`config.mk`:
```
export PLATFORM = ihp-sg13g2
export DESIGN_NAME = pipe_ctrl
export DESIGN_NICKNAME = d
export VERILOG_FILES = /design/src/rtl/pipe_ctrl.sv
export SDC_FILE = /design/constraint.sdc
export NUM_CORES = 1
export LEC_CHECK = 0
export ABC_CLOCK_PERIOD_IN_PS = 1400
export BUFFER_PORTS_ARGS = -buffer_cell sg13g2_buf_2
export CORE_AREA = 25 25 88 91
export DETAILED_ROUTE_END_ITERATION = 10
export DIE_AREA = 0 0 113 116
export GPL_TIMING_DRIVEN = 0
export SYNTH_ARGS = -nofsm -noshare
export SYNTH_HDL_FRONTEND = slang
export SYNTH_SLANG_ARGS = --single-unit
```
`constraint.sdc`:
```
create_clock -name clk -period 1.4 [get_ports clk]
set_input_delay 0.42 -clock clk [delete_from_list [all_inputs] [get_ports clk]]
set_output_delay 0.42 -clock clk [all_outputs]
set_load 0.02 [all_outputs]
```
`src/rtl/pipe_ctrl.sv`:
```
// Five-stage pipeline hazard controller: stage write enables, bubble inserts and PC redirect.
// Optional stall-cycle counter is built only when PIPE_STALL_CNT_EN is defined.
module pipe_ctrl #(
   parameter int unsigned CNT_W = 32
) (
   input  logic             clk,
   input  logic             rst,
   input  logic             IReq_Busy,
   input  logic             DReq_Busy,
   input  logic             Div_Busy,
   input  logic             ID_LoadUse,
   input  logic             EX_BranchFail,
   input  logic             MEM_Exception,
   input  logic             WB_IsTLBW,
   input  logic             WB_IsTLBR,
   output logic             PC_Wr,
   output logic             ID_Wr,
   output logic             EX_Wr,
   output logic             MEM_Wr,
   output logic             WB_Wr,
   output logic             ID_Flush,
   output logic             EX_Flush,
   output logic             MEM_Flush,
   output logic             WB_Flush,
   output logic [1:0]       Redirect_Sel,
   output logic [1:0]       Ctrl_State,
   output logic [CNT_W-1:0] Stall_Cnt
);

   localparam logic [1:0] ST_RUN     = 2'b00;
   localparam logic [1:0] ST_DRAIN   = 2'b01;
   localparam logic [1:0] ST_REFETCH = 2'b10;

   localparam logic [1:0] SEL_SEQ    = 2'b00;
   localparam logic [1:0] SEL_BRANCH = 2'b01;
   localparam logic [1:0] SEL_EXC    = 2'b10;
   localparam logic [1:0] SEL_REFTCH = 2'b11;

   logic [1:0] state;
   logic [1:0] state_nxt;

   logic tlb_req;
   logic act_exc;
   logic act_tlb;
   logic act_dstall;
   logic act_hold_ex;
   logic act_br_go;
   logic act_loaduse;
   logic act_istall;
   logic act_refetch;

   assign tlb_req = WB_IsTLBW | WB_IsTLBR;

   // State register; reset abandons any pending drain or refetch
   always_ff @(posedge clk or posedge rst) begin
      if (rst) begin
         state <= ST_RUN;
      end else begin
         state <= state_nxt;
      end
   end

   // Winning action and next state; at most one act_* is set per cycle
   always_comb begin
      state_nxt   = ST_RUN;
      act_exc     = 1'b0;
      act_tlb     = 1'b0;
      act_dstall  = 1'b0;
      act_hold_ex = 1'b0;
      act_br_go   = 1'b0;
      act_loaduse = 1'b0;
      act_istall  = 1'b0;
      act_refetch = 1'b0;
      case (state)
         ST_RUN: begin
            if (MEM_Exception) begin
               if (DReq_Busy) begin
                  act_dstall = 1'b1;
                  state_nxt  = ST_DRAIN;
               end else begin
                  act_exc = 1'b1;
               end
            end else if (tlb_req) begin
               act_tlb   = 1'b1;
               state_nxt = ST_REFETCH;
            end else if (DReq_Busy) begin
               act_dstall = 1'b1;
            end else if (EX_BranchFail) begin
               // A failed branch waits in EX until the fetch it replaces returns
               if (IReq_Busy) begin
                  act_hold_ex = 1'b1;
               end else begin
                  act_br_go = 1'b1;
               end
            end else if (Div_Busy) begin
               act_hold_ex = 1'b1;
            end else if (ID_LoadUse) begin
               act_loaduse = 1'b1;
            end else if (IReq_Busy) begin
               act_istall = 1'b1;
            end
         end
         ST_DRAIN: begin
            if (DReq_Busy) begin
               act_dstall = 1'b1;
               state_nxt  = ST_DRAIN;
            end else begin
               act_exc = 1'b1;
            end
         end
         ST_REFETCH: begin
            act_refetch = 1'b1;
         end
         default: begin
            state_nxt = ST_RUN;
         end
      endcase
   end

   // Stage enables, bubbles and redirect from the selected action
   always_comb begin
      PC_Wr        = 1'b1;
      ID_Wr        = 1'b1;
      EX_Wr        = 1'b1;
      MEM_Wr       = 1'b1;
      WB_Wr        = 1'b1;
      ID_Flush     = 1'b0;
      EX_Flush     = 1'b0;
      MEM_Flush    = 1'b0;
      WB_Flush     = 1'b0;
      Redirect_Sel = SEL_SEQ;
      if (rst) begin
         PC_Wr     = 1'b0;
         ID_Wr     = 1'b0;
         EX_Wr     = 1'b0;
         MEM_Wr    = 1'b0;
         WB_Wr     = 1'b0;
         ID_Flush  = 1'b1;
         EX_Flush  = 1'b1;
         MEM_Flush = 1'b1;
         WB_Flush  = 1'b1;
      end else if (act_exc) begin
         ID_Flush     = 1'b1;
         EX_Flush     = 1'b1;
         MEM_Flush    = 1'b1;
         Redirect_Sel = SEL_EXC;
      end else if (act_tlb) begin
         ID_Flush     = 1'b1;
         EX_Flush     = 1'b1;
         MEM_Flush    = 1'b1;
         Redirect_Sel = SEL_REFTCH;
      end else if (act_dstall) begin
         PC_Wr    = 1'b0;
         ID_Wr    = 1'b0;
         EX_Wr    = 1'b0;
         MEM_Wr   = 1'b0;
         WB_Flush = 1'b1;
      end else if (act_hold_ex) begin
         PC_Wr     = 1'b0;
         ID_Wr     = 1'b0;
         EX_Wr     = 1'b0;
         MEM_Flush = 1'b1;
      end else if (act_br_go) begin
         ID_Flush     = 1'b1;
         Redirect_Sel = SEL_BRANCH;
      end else if (act_loaduse) begin
         PC_Wr    = 1'b0;
         ID_Wr    = 1'b0;
         EX_Flush = 1'b1;
      end else if (act_istall || act_refetch) begin
         PC_Wr    = 1'b0;
         ID_Flush = 1'b1;
      end
   end

   assign Ctrl_State = state;

`ifdef PIPE_STALL_CNT_EN
   // Free-running count of cycles with the PC held; wraps naturally
   always_ff @(posedge clk or posedge rst) begin
      if (rst) begin
         Stall_Cnt <= '0;
      end else if (!PC_Wr) begin
         Stall_Cnt <= Stall_Cnt + CNT_W'(1);
      end
   end
`else
   assign Stall_Cnt = '0;
`endif

endmodule
```
==> summary.txt, run 1 <==
Outcome
  – Status: complete, but fails checks
  – Failing checks: setup timing

Finish
  – Net count, final: 149
  – Diode count: 0
  – Layout Cells excl Fill: 137
  – Synth-to-layout area growth: 101%
  – Share of post-route cells with drive strength above 1: 29.2%
  – Design area: 1480 um^2
  – Number of flip-flops in the largest register: 2

Synthesis
  – Yosys top cell area share: 31.6%
  – Cells after synthesis: 73
  – Ys Warns: 1
  – Top post-synthesis cells by area: buf_1 32%, dfrbpq_1 13%, nor3_2 8.9%
  – Synthesis-stage register bit count: 2
  – Cell accounting for the most synthesized area: buf_1
  – Cell Area, Synth: 735 um^2
  – Commonest cells in the netlist: 32 x buf_1, 4 x nor2_1, 4 x nor3_2
  – Synth Flop Type: dfrbpq_1
  – Avg Cell Area, Syn: 10.1 um^2
  – Post-synthesis sequential area ratio: 13.3%
  – Number of library cell types mapped by synthesis: 24
  – Most common cell in the netlist: buf_1

Clocking
  – CTS Hold Bufs: 0
  – CTS tree: built
  – H-tree depth: 1
  – CTS Buffer Depth: 2
  – Num CTS Buffers: 3
  – Skew-Pair Late Insertion Delay: 0.13 ns
  – Worst-path clk slew: 0.02 ns
  – Clock sinks: 2
  – Root buf cell: buf_2

Die
  – Tapcells: 0
  – Row Count: 17
  – I/O pin cnt: 55
  – Die Height: 116 um
  – Starting Density: 18.3%
  – Core Footprint: 4010 um^2
  – Die Wd: 113 um
  – Area of the die: 13100 um^2

Pwr
  – Sequential share of power: 24.5%
  – Switch Pwr: 129 uW
  – Combinational share of power: 57.4%
  – Cell area power density: 235 nW/um^2
  – Static Leak: 166 nW
  – Worst vdd ir: 1.08 mV
  – PnR Total Power: 347 uW
  – Clock power frac: 18.1%
  – Internal power: 218 uW
  – Switching power share of the total: 37.3%

Route
  – Vias per inst: 3.64
  – Top Metal Used: Metal4
  – Detailed Routing Iterations Pass 1: 4
  – Iter 0 DRT Violations: 41
  – Metal4 WL post-DR: 9 um
  – DR WL Metal3: 1360 um
  – Residual DRC: 0
  – Avg WL per Cell: 20.9 um
  – WL final: 2860 um
  – Final ANT Viol Nets: 0
  – Metal2 wire length: 1490 um
  – Vias: 499

Place
  – Cells after DPL: 127
  – GPL Wtd Cong: 0.548
  – Placed cell area: 1170 um^2
  – DP Wirelength: 2530 um
  – Port Buffers: 22

STA
  – Final hold violation count: 0
  – Setup WS post-layout: -0.142 ns
  – RSZ-0062 raised after global routing: yes
  – Crit path time final: 1.54 ns
  – Max-fanout violation count: 0
  – Hold WS: 0.390 ns
  – Worst slew pin tran: 0.201 ns
  – Worst Clk Skew: 0.00298 ns
  – Period utilization: 110%
  – Pins Over Slew Limit: 0
  – Slew headroom: 92.0%
  – Final setup fails: 9
  – Fmax: 649 MHz

Setup path
  – WP buf/inv: 4
  – Setup crit start kind: input port
  – R2R depth: 2
  – Worst r2r dst: Ctrl_State[1]$_DFF_PP0_
  – CP cell instances: buf_16 > or2_2 > or3_1 > nand3_1 > buf_1 > buf_2 > nand2_2 > buf_8
  – Critical path class: in2out
  – Element type at the critical path end: output pin
  – CP max-delay cell: or3_1
  – Top delay family on crit path: simple AND/OR/NAND/NOR gates
  – Worst reg2reg startpoint: Ctrl_State[0]$_DFF_PP0_
  – Critical Path AT: 1.12 ns
  – Critical path startpoint: MEM_Exception
  – Worst-path fanout max: 4
  – Worst R2R Setup Slack: 0.74 ns
  – CP peak stage delay: 0.16 ns
  – WP data required: 0.98 ns

GRT
  – First-pass GRT wire length: 4150 um
  – Grt ovf: 0
  – Pin count of the biggest net entering global routing: 9
  – Initial antenna violation count: 0
  – All-Layer GR Usage: 3.01%
  – Vias in the first global route: 551

Worst hold path
  – HP Class: reg2reg
  – Worst Hold Depth: 2
  – Hold Crit Start: Ctrl_State[0]$_DFF_PP0_
  – Worst Hold End: Ctrl_State[0]$_DFF_PP0_

Job
  – Max-Cap Viols: 0
[worst reg2reg max path: stages (launching register included)]
cell and delay (ns):
dfrbpq_1 0.20, or2_2 0.17, nor3_2 0.13
[metal layers]
layer | track usage [%] | up-vias
Metal1 | - | 304
Metal2 | 6.96 | 189
Metal3 | 5.21 | 6
Metal4 | 0 | 0
Metal5 | 0 | -
[kinds of logic (layout without fill, tap and decap cells)]
family	after synthesis	count (layout)	share of synthesized area, %
buf+inv	35	68	33.8
compound gates	5	5	7.16
mux	1	1	2.47
simple gates	29	29	42.2
other cells	1	32	0.988
flops	2	2	13.3
[power groups by stage]
stage          clock (mW)  sequential [mW]  combinational [mW]
2_1_floorplan           0           0.0903               0.103
3_3_place_gp            0           0.0887               0.150
3_5_place_dp            0           0.0858               0.154
4_1_cts            0.0647           0.0853               0.179
5_1_grt            0.0705           0.0855               0.219
6_report           0.0627           0.0852               0.199
[layout make-up]
class                   count  area, um^2
flip-flops and latches      2        98.0
repair buffers             30         479
fillers                   282        2530
multi-input cells          35         392
tie cells                  32         232
plain buffers              32         232
inverters                   3        16.3
clock buffers               3        27.2
[worst max path at each step]
stage	endpoint	slack [ns]	cells after the start
floorplan	EX_Wr	-0.01	4
global placement	PC_Wr	-0.16	6
detailed placement	PC_Wr	-0.15	6
CTS	PC_Wr	-0.13	6
global route	PC_Wr	-0.21	6
finish	ID_Wr	-0.14	8
[per-stage QoR]
step | util, % | setup TNS (ns) | worst slack (ns)
after floorplan | - | -0.0199 | -0.0140
after global placement | 28.9 | -0.736 | -0.163
after detailed placement | 29.1 | -0.737 | -0.149
after CTS | 34.9 | -0.655 | -0.131
after global routing | 36.8 | -1.35 | -0.211
final | 36.8 | -0.697 | -0.142
[layout by cell type (no fill, tap or decap)]
cell type | Yosys | final
or2_1 | 1 | 1
buf_2 | 0 | 18
dfrbpq_1 | 2 | 2
o21ai_1 | 1 | 1
a221oi_1 | 1 | 1
buf_8 | 0 | 5
a22oi_1 | 1 | 1
nand2_2 | 1 | 3
mux2_1 | 1 | 1
nand3b_1 | 1 | 1
nor4_2 | 1 | 1
a21oi_1 | 2 | 2
inv_1 | 3 | 3
nor2b_1 | 2 | 2
and2_1 | 2 | 2
nor2_1 | 4 | 3
buf_16 | 0 | 4
nor3_1 | 3 | 3
nor2b_2 | 1 | 1
or2_2 | 2 | 2
nor2_2 | 1 | 2
tielo | 1 | 32
nor3_2 | 4 | 4
nand3_1 | 2 | 2
buf_1 | 32 | 38
or3_1 | 1 | 1
nand2_1 | 3 | 1
[timing repair]
action,4_1_cts,5_1_grt
pin swaps,12,6
setup buffers,5,3
resized for setup,10,7
endpoints found under the setup margin,10,10
Note: power is estimated with default switching activity, not from simulation.
==> run 2: changes to the inputs <==
--- a/config.mk
+++ b/config.mk
@@ -5,7 +5,7 @@
 export SDC_FILE = /design/constraint.sdc
 export NUM_CORES = 1
 export LEC_CHECK = 0
-export ABC_CLOCK_PERIOD_IN_PS = 1400
+export ABC_CLOCK_PERIOD_IN_PS = 1900
 export BUFFER_PORTS_ARGS = -buffer_cell sg13g2_buf_2
 export CORE_AREA = 25 25 88 91
 export DETAILED_ROUTE_END_ITERATION = 10
==> constraint.sdc (replaced) <==
create_clock -name clk -period 1.9 [get_ports clk]
set_input_delay 0.57 -clock clk [delete_from_list [all_inputs] [get_ports clk]]
set_output_delay 0.57 -clock clk [all_outputs]
set_load 0.02 [all_outputs]
==> summary.txt, run 2 (synthesis results as in run 1) <==
Route
  – Residual DRC: 0 (unchanged)
  – Final ANT Viol Nets: 0 (unchanged)
  – Vias per inst: 3.73 (+2.4%)
  – Vias: 496 (-0.60%)
  – Metal2 wire length: 1410 um (-5.0%)
  – DR WL Metal3: 1380 um (+1.2%)
  – Detailed Routing Iterations Pass 1: 4 (unchanged)
  – WL final: 2800 um (-2.0%)
  – Metal4 WL post-DR: 11 um (+22%)
  – Iter 0 DRT Violations: 39 (-4.9%)
  – Avg WL per Cell: 21.1 um (+0.99%)

Finish
  – Final core utilization: 32.3% (-4.5 points)
  – Area occupied by multi-input gates: 381 um^2 (-2.8%)
  – Sequential Area: 98.0 um^2 (unchanged)
  – # fillers: 297 (+5.3%)
  – Most frequent cells in the layout: 36 x buf_1, 32 x tielo, 21 x buf_2
  – Diode count: 0 (unchanged)
  – Design area: 1300 um^2 (-12%)
  – Commonest non-fill, non-tap cell in the layout: buf_1
  – Number of flip-flops in the largest register: 2 (unchanged)
  – Synth-to-layout area growth: 76.3%
  – Net count, final: 145 (-2.7%)
  – Share of post-route cells with drive strength above 1: 26.3% (-2.9 points)

Die
  – I/O pin cnt: 55 (unchanged)
  – Die Height: 116 um (unchanged)
  – Core Footprint: 4010 um^2 (unchanged)
  – Die Wd: 113 um (unchanged)
  – Starting Density: 18.3% (unchanged)
  – Row Count: 17 (unchanged)
  – Tapcells: 0 (unchanged)
  – Area of the die: 13100 um^2 (unchanged)

Pwr
  – Cell area power density: 181 nW/um^2 (-23%)
  – Worst vdd ir: 0.514 mV (-52%)
  – Static Leak: 172 nW (+3.6%)

Setup path
  – Critical path class: in2out
  – WP data required: 1.33 ns (+0.35 ns)
  – Worst reg2reg startpoint: Ctrl_State[0]$_DFF_PP0_
  – CP endpoint: PC_Wr
  – R2R depth: 2 (unchanged)
  – Critical Path AT: 1.25 ns (+0.13 ns)
  – Worst-path fanout max: 2 (-2)
  – Worst r2r dst: Ctrl_State[1]$_DFF_PP0_
  – Element type at the critical path end: output pin
  – Critical path startpoint: ID_LoadUse
  – Worst R2R Setup Slack: 1.23 ns (+0.49 ns)
  – Setup crit start kind: input port

STA
  – Hold WS: 0.384 ns (-0.00622 ns)
  – Setup WS post-layout: 0.0787 ns (+0.221 ns)
  – Fmax: 549 MHz
  – Max-fanout violation count: 0 (unchanged)
  – Slew headroom: 93.3% (+1.3 points)
  – Worst slew pin tran: 0.168 ns (-0.0331 ns)
  – Crit path time final: 1.82 ns
  – RSZ-0062 raised after global routing: yes
  – Worst Clk Skew: 0.00370 ns (+0.000716 ns)
  – Final hold violation count: 0 (unchanged)
  – Final setup fails: 0 (-9)
  – Period utilization: 95.9%
  – Pins Over Slew Limit: 0 (unchanged)

GRT
  – All-Layer GR Usage: 2.94% (-0.063 points)
  – First-pass GRT wire length: 4050 um (-2.6%)
  – Initial antenna violation count: 0 (unchanged)
  – Grt ovf: 0 (unchanged)
  – Vias in the first global route: 552 (+0.18%)
  – Pin count of the biggest net entering global routing: 9 (unchanged)

Place
  – Placed cell area: 1170 um^2 (unchanged)
  – DP Wirelength: 2530 um (unchanged)
  – DP Worst Slack: 0.0510 ns (+0.200 ns)
  – GPL Wtd Cong: 0.548 (unchanged)
  – Port Buffers: 22 (unchanged)

Clocking
  – CTS tree: built
  – CTS Buffer Depth: 2 (unchanged)
  – Root buf cell: buf_2
  – H-tree depth: 1 (unchanged)
  – Skew-Pair Late Insertion Delay: 0.13 ns (about the same)
  – Num CTS Buffers: 3 (unchanged)
  – CTS Hold Bufs: 0 (unchanged)
  – Clock sinks: 2 (unchanged)
  – Worst-path clk slew: 0.03 ns (about the same)

Outcome
  – Status: complete, no violations

Job
  – Max-Cap Viols: 0 (unchanged)

Worst hold path
  – HP Class: reg2reg
  – Hold Crit Start: Ctrl_State[0]$_DFF_PP0_
## run 2: cell types whose count changed in the layout (fill, tap and decap cells not counted), moves of 2 or more
cell / before / now
buf_8: 5 / 3
buf_2: 18 / 21
nand2_2: 3 / 1
buf_16: 4 / 1
buf_1: 38 / 36
nand2_1: 1 / 3
## run 2: layout make-up
type / count / share of cell area [%]
Buffer: 32 / 17.9
Clock buffer: 3 / 2.10
Inverter: 3 / 1.26
Multi-Input combinational cell: 35 / 29.4
Sequential cell: 2 / 7.56
Tie cell: 32 / 17.9
Timing Repair Buffer: 26 / 23.8
## run 2: power breakdown
part | switching [mW] | internal (mW)
clock | 0.0159 | 0.0306
sequential | 0.00161 | 0.0611
combinational | 0.0755 | 0.0497
## run 2: layer usage
| layer | up-vias | track usage, % | share of wire [%] |
|---|---|---|---|
| Metal4 | 0 | 0 | 0.39 |
| Metal5 | - | 0 | 0 |
| Metal1 | 296 | - | - |
| Metal3 | 7 | 5.32 | 49 |
| Metal2 | 193 | 6.54 | 50 |
## run 2: critical path, cell delays in order
cell	delay [ns]
buf_16	0.06
nor3_2	0.11
or3_1	0.10
nand3_1	0.11
a221oi_1	0.17
buf_2	0.14
## run 2: worst min path at each step
stage | end | slack, ns | cells after the start
2_1_floorplan | Ctrl_State[0]$_DFF_PP0_ | 0.40 | 2
3_3_place_gp | Ctrl_State[0]$_DFF_PP0_ | 0.38 | 2
3_5_place_dp | Ctrl_State[0]$_DFF_PP0_ | 0.38 | 2
4_1_cts | Ctrl_State[0]$_DFF_PP0_ | 0.39 | 2
5_1_grt | Ctrl_State[0]$_DFF_PP0_ | 0.41 | 2
6_report | Ctrl_State[0]$_DFF_PP0_ | 0.38 | 2
## run 2: what timing repair did
item                       4_1_cts  5_1_grt
setup buffers                    0        3
resized for setup                0        6
setup endpoints to repair        0        1
## run 2: stage by stage
step / total power, mW / setup TNS [ns] / cells
finish: 0.235 / 0 / 133
global route: 0.254 / -0.0196 / 133
CTS: 0.224 / 0 / 130
detailed placement: 0.177 / 0 / 127
global placement: 0.176 / 0 / 126
floorplan: 0.142 / 0 / 104
==> run 3: changes to the inputs <==
--- a/config.mk
+++ b/config.mk
@@ -5,6 +5,7 @@
 export SDC_FILE = /design/constraint.sdc
 export NUM_CORES = 1
 export LEC_CHECK = 0
+export ABC_AREA = 1
 export ABC_CLOCK_PERIOD_IN_PS = 1900
 export BUFFER_PORTS_ARGS = -buffer_cell sg13g2_buf_2
 export CORE_AREA = 25 25 88 91
==> summary.txt, run 3 <==
Setup path
  – WP data required: 1.33 ns (about the same)
  – CP most frequent cell: nand2_1
  – Top delay family on crit path: simple AND/OR/NAND/NOR gates
  – CP max-delay cell: nand3_1
  – Element type at the critical path end: output pin
  – Worst reg2reg startpoint: Ctrl_State[0]$_DFF_PP0_
  – CP cell instances: buf_2 > nor2_2 > inv_1 > nand2_1 > nand3_1 > nand2_1 > inv_1 > nand2_1 > buf_2
  – Worst r2r dst: Ctrl_State[1]$_DFF_PP0_
  – Critical path startpoint: MEM_Exception
  – Worst-path fanout max: 3 (+1)
  – Crit. path cell count: 9 (+3)
  – Worst R2R Setup Slack: 1.31 ns (+0.08 ns)
  – Critical Path AT: 1.18 ns (-0.07 ns)
  – R2R depth: 3 (+1)
  – Setup crit start kind: input port
  – WP buf/inv: 4 (+2)
  – CP peak stage delay: 0.10 ns (-0.07 ns)
  – Critical path class: in2out
  – CP endpoint: MEM_Flush

Pwr
  – Static Leak: 177 nW (+3.2%)
  – Worst vdd ir: 0.682 mV (+33%)
  – Cell area power density: 184 nW/um^2 (+1.7%)

Die
  – Core Footprint: 4010 um^2 (unchanged)
  – I/O pin cnt: 55 (unchanged)
  – Row Count: 17 (unchanged)
  – Area of the die: 13100 um^2 (unchanged)
  – Die Wd: 113 um (unchanged)
  – Tapcells: 0 (unchanged)
  – Starting Density: 17.8% (-0.54 points)
  – Die Height: 116 um (unchanged)

STA
  – RSZ-0062 raised after global routing: no
  – Final hold violation count: 0 (unchanged)
  – Worst Clk Skew: 0.00594 ns (+0.00224 ns)
  – Fmax: 572 MHz (+4.3%)
  – Final setup fails: 0 (unchanged)
  – Crit path time final: 1.75 ns (-0.0744 ns)
  – Worst slew pin tran: 0.114 ns (-0.0540 ns)
  – TNS Setup: 0 ns (unchanged)
  – Hold WS: 0.313 ns (-0.0706 ns)
  – Pins Over Slew Limit: 0 (unchanged)
  – Slew headroom: 95.5% (+2.2 points)
  – Period utilization: 91.9% (-3.9 points)
  – Max-fanout violation count: 0 (unchanged)

Finish
  – Share of post-route cells with drive strength above 1: 22.9% (-3.5 points)
  – Diode count: 0 (unchanged)
  – Net count, final: 152 (+4.8%)
  – Final core utilization: 29.0% (-3.3 points)
  – Number of flip-flops in the largest register: 2 (unchanged)
  – Design area: 1160 um^2 (-10%)
  – Most frequent cells in the layout: 32 x buf_1, 32 x tielo, 25 x buf_2
  – # fillers: 307 (+3.4%)
  – Layout Cells excl Fill: 140 (+5.3%)
  – Synth-to-layout area growth: 63.4%

Synthesis
  – Commonest cells in the netlist: 32 x buf_1, 13 x inv_1, 13 x nand2_1
  – Cells after synthesis: 84 (+15%)
  – Avg Cell Area, Syn: 8.49 um^2 (-16%)
  – Most common cell in the netlist: buf_1
  – Top post-synthesis cells by area: buf_1 33%, dfrbpq_1 14%, nand2_1 13%
  – Post-synthesis sequential area ratio: 13.7% (+0.41 points)
  – Cell Area, Synth: 713 um^2 (-3.0%)
  – Synth Flop Type: dfrbpq_1
  – Yosys top cell area share: 32.6% (+0.96 points)
  – Ys Warns: 1 (unchanged)
  – Cell accounting for the most synthesized area: buf_1
  – Synthesis-stage register bit count: 2 (unchanged)
  – Number of library cell types mapped by synthesis: 14 (-42%)

Place
  – Port Buffers: 22 (unchanged)
  – Placed cell area: 1140 um^2 (-2.5%)
  – Cells after DPL: 137 (+7.9%)
  – GPL Wtd Cong: 0.538 (-1.7%)
  – DP Wirelength: 2400 um (-4.9%)

Clocking
  – Num CTS Buffers: 3 (unchanged)
  – CTS Buffer Depth: 2 (unchanged)
  – CTS resizes: 0 (unchanged)
  – Post-CTS setup buffer count: 0 (unchanged)
  – Worst-path clk slew: 0.03 ns (about the same)
  – Skew-Pair Late Insertion Delay: 0.13 ns (about the same)
  – H-tree depth: 1 (unchanged)
  – CTS tree: built
  – Root buf cell: buf_2
  – Clock sinks: 2 (unchanged)
  – CTS Hold Bufs: 0 (unchanged)

GRT
  – Pin count of the biggest net entering global routing: 7 (-2)
  – Grt ovf: 0 (unchanged)
  – First-pass GRT wire length: 3820 um (-5.7%)
  – Vias in the first global route: 527 (-4.5%)
  – Initial antenna violation count: 0 (unchanged)
  – All-Layer GR Usage: 2.82% (-0.13 points)

Job
  – Max-Cap Viols: 0 (unchanged)

Route
  – Iter 0 DRT Violations: 27 (-31%)
  – Residual DRC: 0 (unchanged)
  – Final ANT Viol Nets: 0 (unchanged)
  – Avg WL per Cell: 18.5 um (-12%)
  – Vias per inst: 3.35 (-10%)
  – Detailed Routing Iterations Pass 1: 4 (unchanged)
  – WL final: 2590 um (-7.5%)
  – Vias: 469 (-5.4%)

Worst hold path
  – Worst Hold Depth: 1 (-1)
  – HP Class: reg2reg

Outcome
  – Status: complete, no violations
## run 3: power by group
part | internal [mW] | switching [mW]
sequential | 0.0611 | 0.00235
combinational | 0.0353 | 0.0693
clock | 0.0306 | 0.0157
## run 3: cells by family (layout without fill, tap and decap cells)
kind of cell	Yosys count	after routing	share of synthesized area, %
and+or+nand+nor	34	34	39.4
DFF	2	2	13.7
buffers and inverters	45	70	42.5
other	1	32	1.02
AOI/OAI and AO/OA	2	2	3.31
## run 3: worst reg2reg max path, stage by stage, from the launching register on
cell	delay [ns]
dfrbpq_1	0.19
nor2_2	0.11
nand2_2	0.08
nor2_1	0.08
## run 3: layout make-up
class                   count  area, um^2  share of cell area, %
multi-input cells          36         305                   26.2
repair buffers             22         200                   17.1
tie cells                  32         232                   19.9
plain buffers              32         232                   19.9
clock buffers               3        27.2                   2.34
inverters                  13        70.8                   6.07
flip-flops and latches      2        98.0                   8.41
## run 3: per-layer routing
metal   track usage [%]  vias to the layer above  wire (um)
Metal5                0                        -          0
Metal3             4.54                        2       1260
Metal1                -                      292          -
Metal2             6.96                      175       1320
Metal4                0                        0         12
## run 3: worst min-delay path by stage
stage | slack, ns | startpoint | to
2_1_floorplan | 0.35 | Ctrl_State[1]$_DFF_PP0_ | Ctrl_State[0]$_DFF_PP0_
3_3_place_gp | 0.32 | Ctrl_State[1]$_DFF_PP0_ | Ctrl_State[0]$_DFF_PP0_
3_5_place_dp | 0.32 | Ctrl_State[1]$_DFF_PP0_ | Ctrl_State[0]$_DFF_PP0_
4_1_cts | 0.32 | Ctrl_State[1]$_DFF_PP0_ | Ctrl_State[0]$_DFF_PP0_
5_1_grt | 0.35 | Ctrl_State[1]$_DFF_PP0_ | Ctrl_State[0]$_DFF_PP0_
6_report | 0.31 | Ctrl_State[1]$_DFF_PP0_ | Ctrl_State[0]$_DFF_PP0_
## run 3: per-stage QoR
step	setup WS, ns	power [mW]
after detailed placement	0.141	0.165
final	0.153	0.215
after floorplan	0.235	0.136
after global placement	0.149	0.165
after CTS	0.138	0.211
after global routing	0.0530	0.233
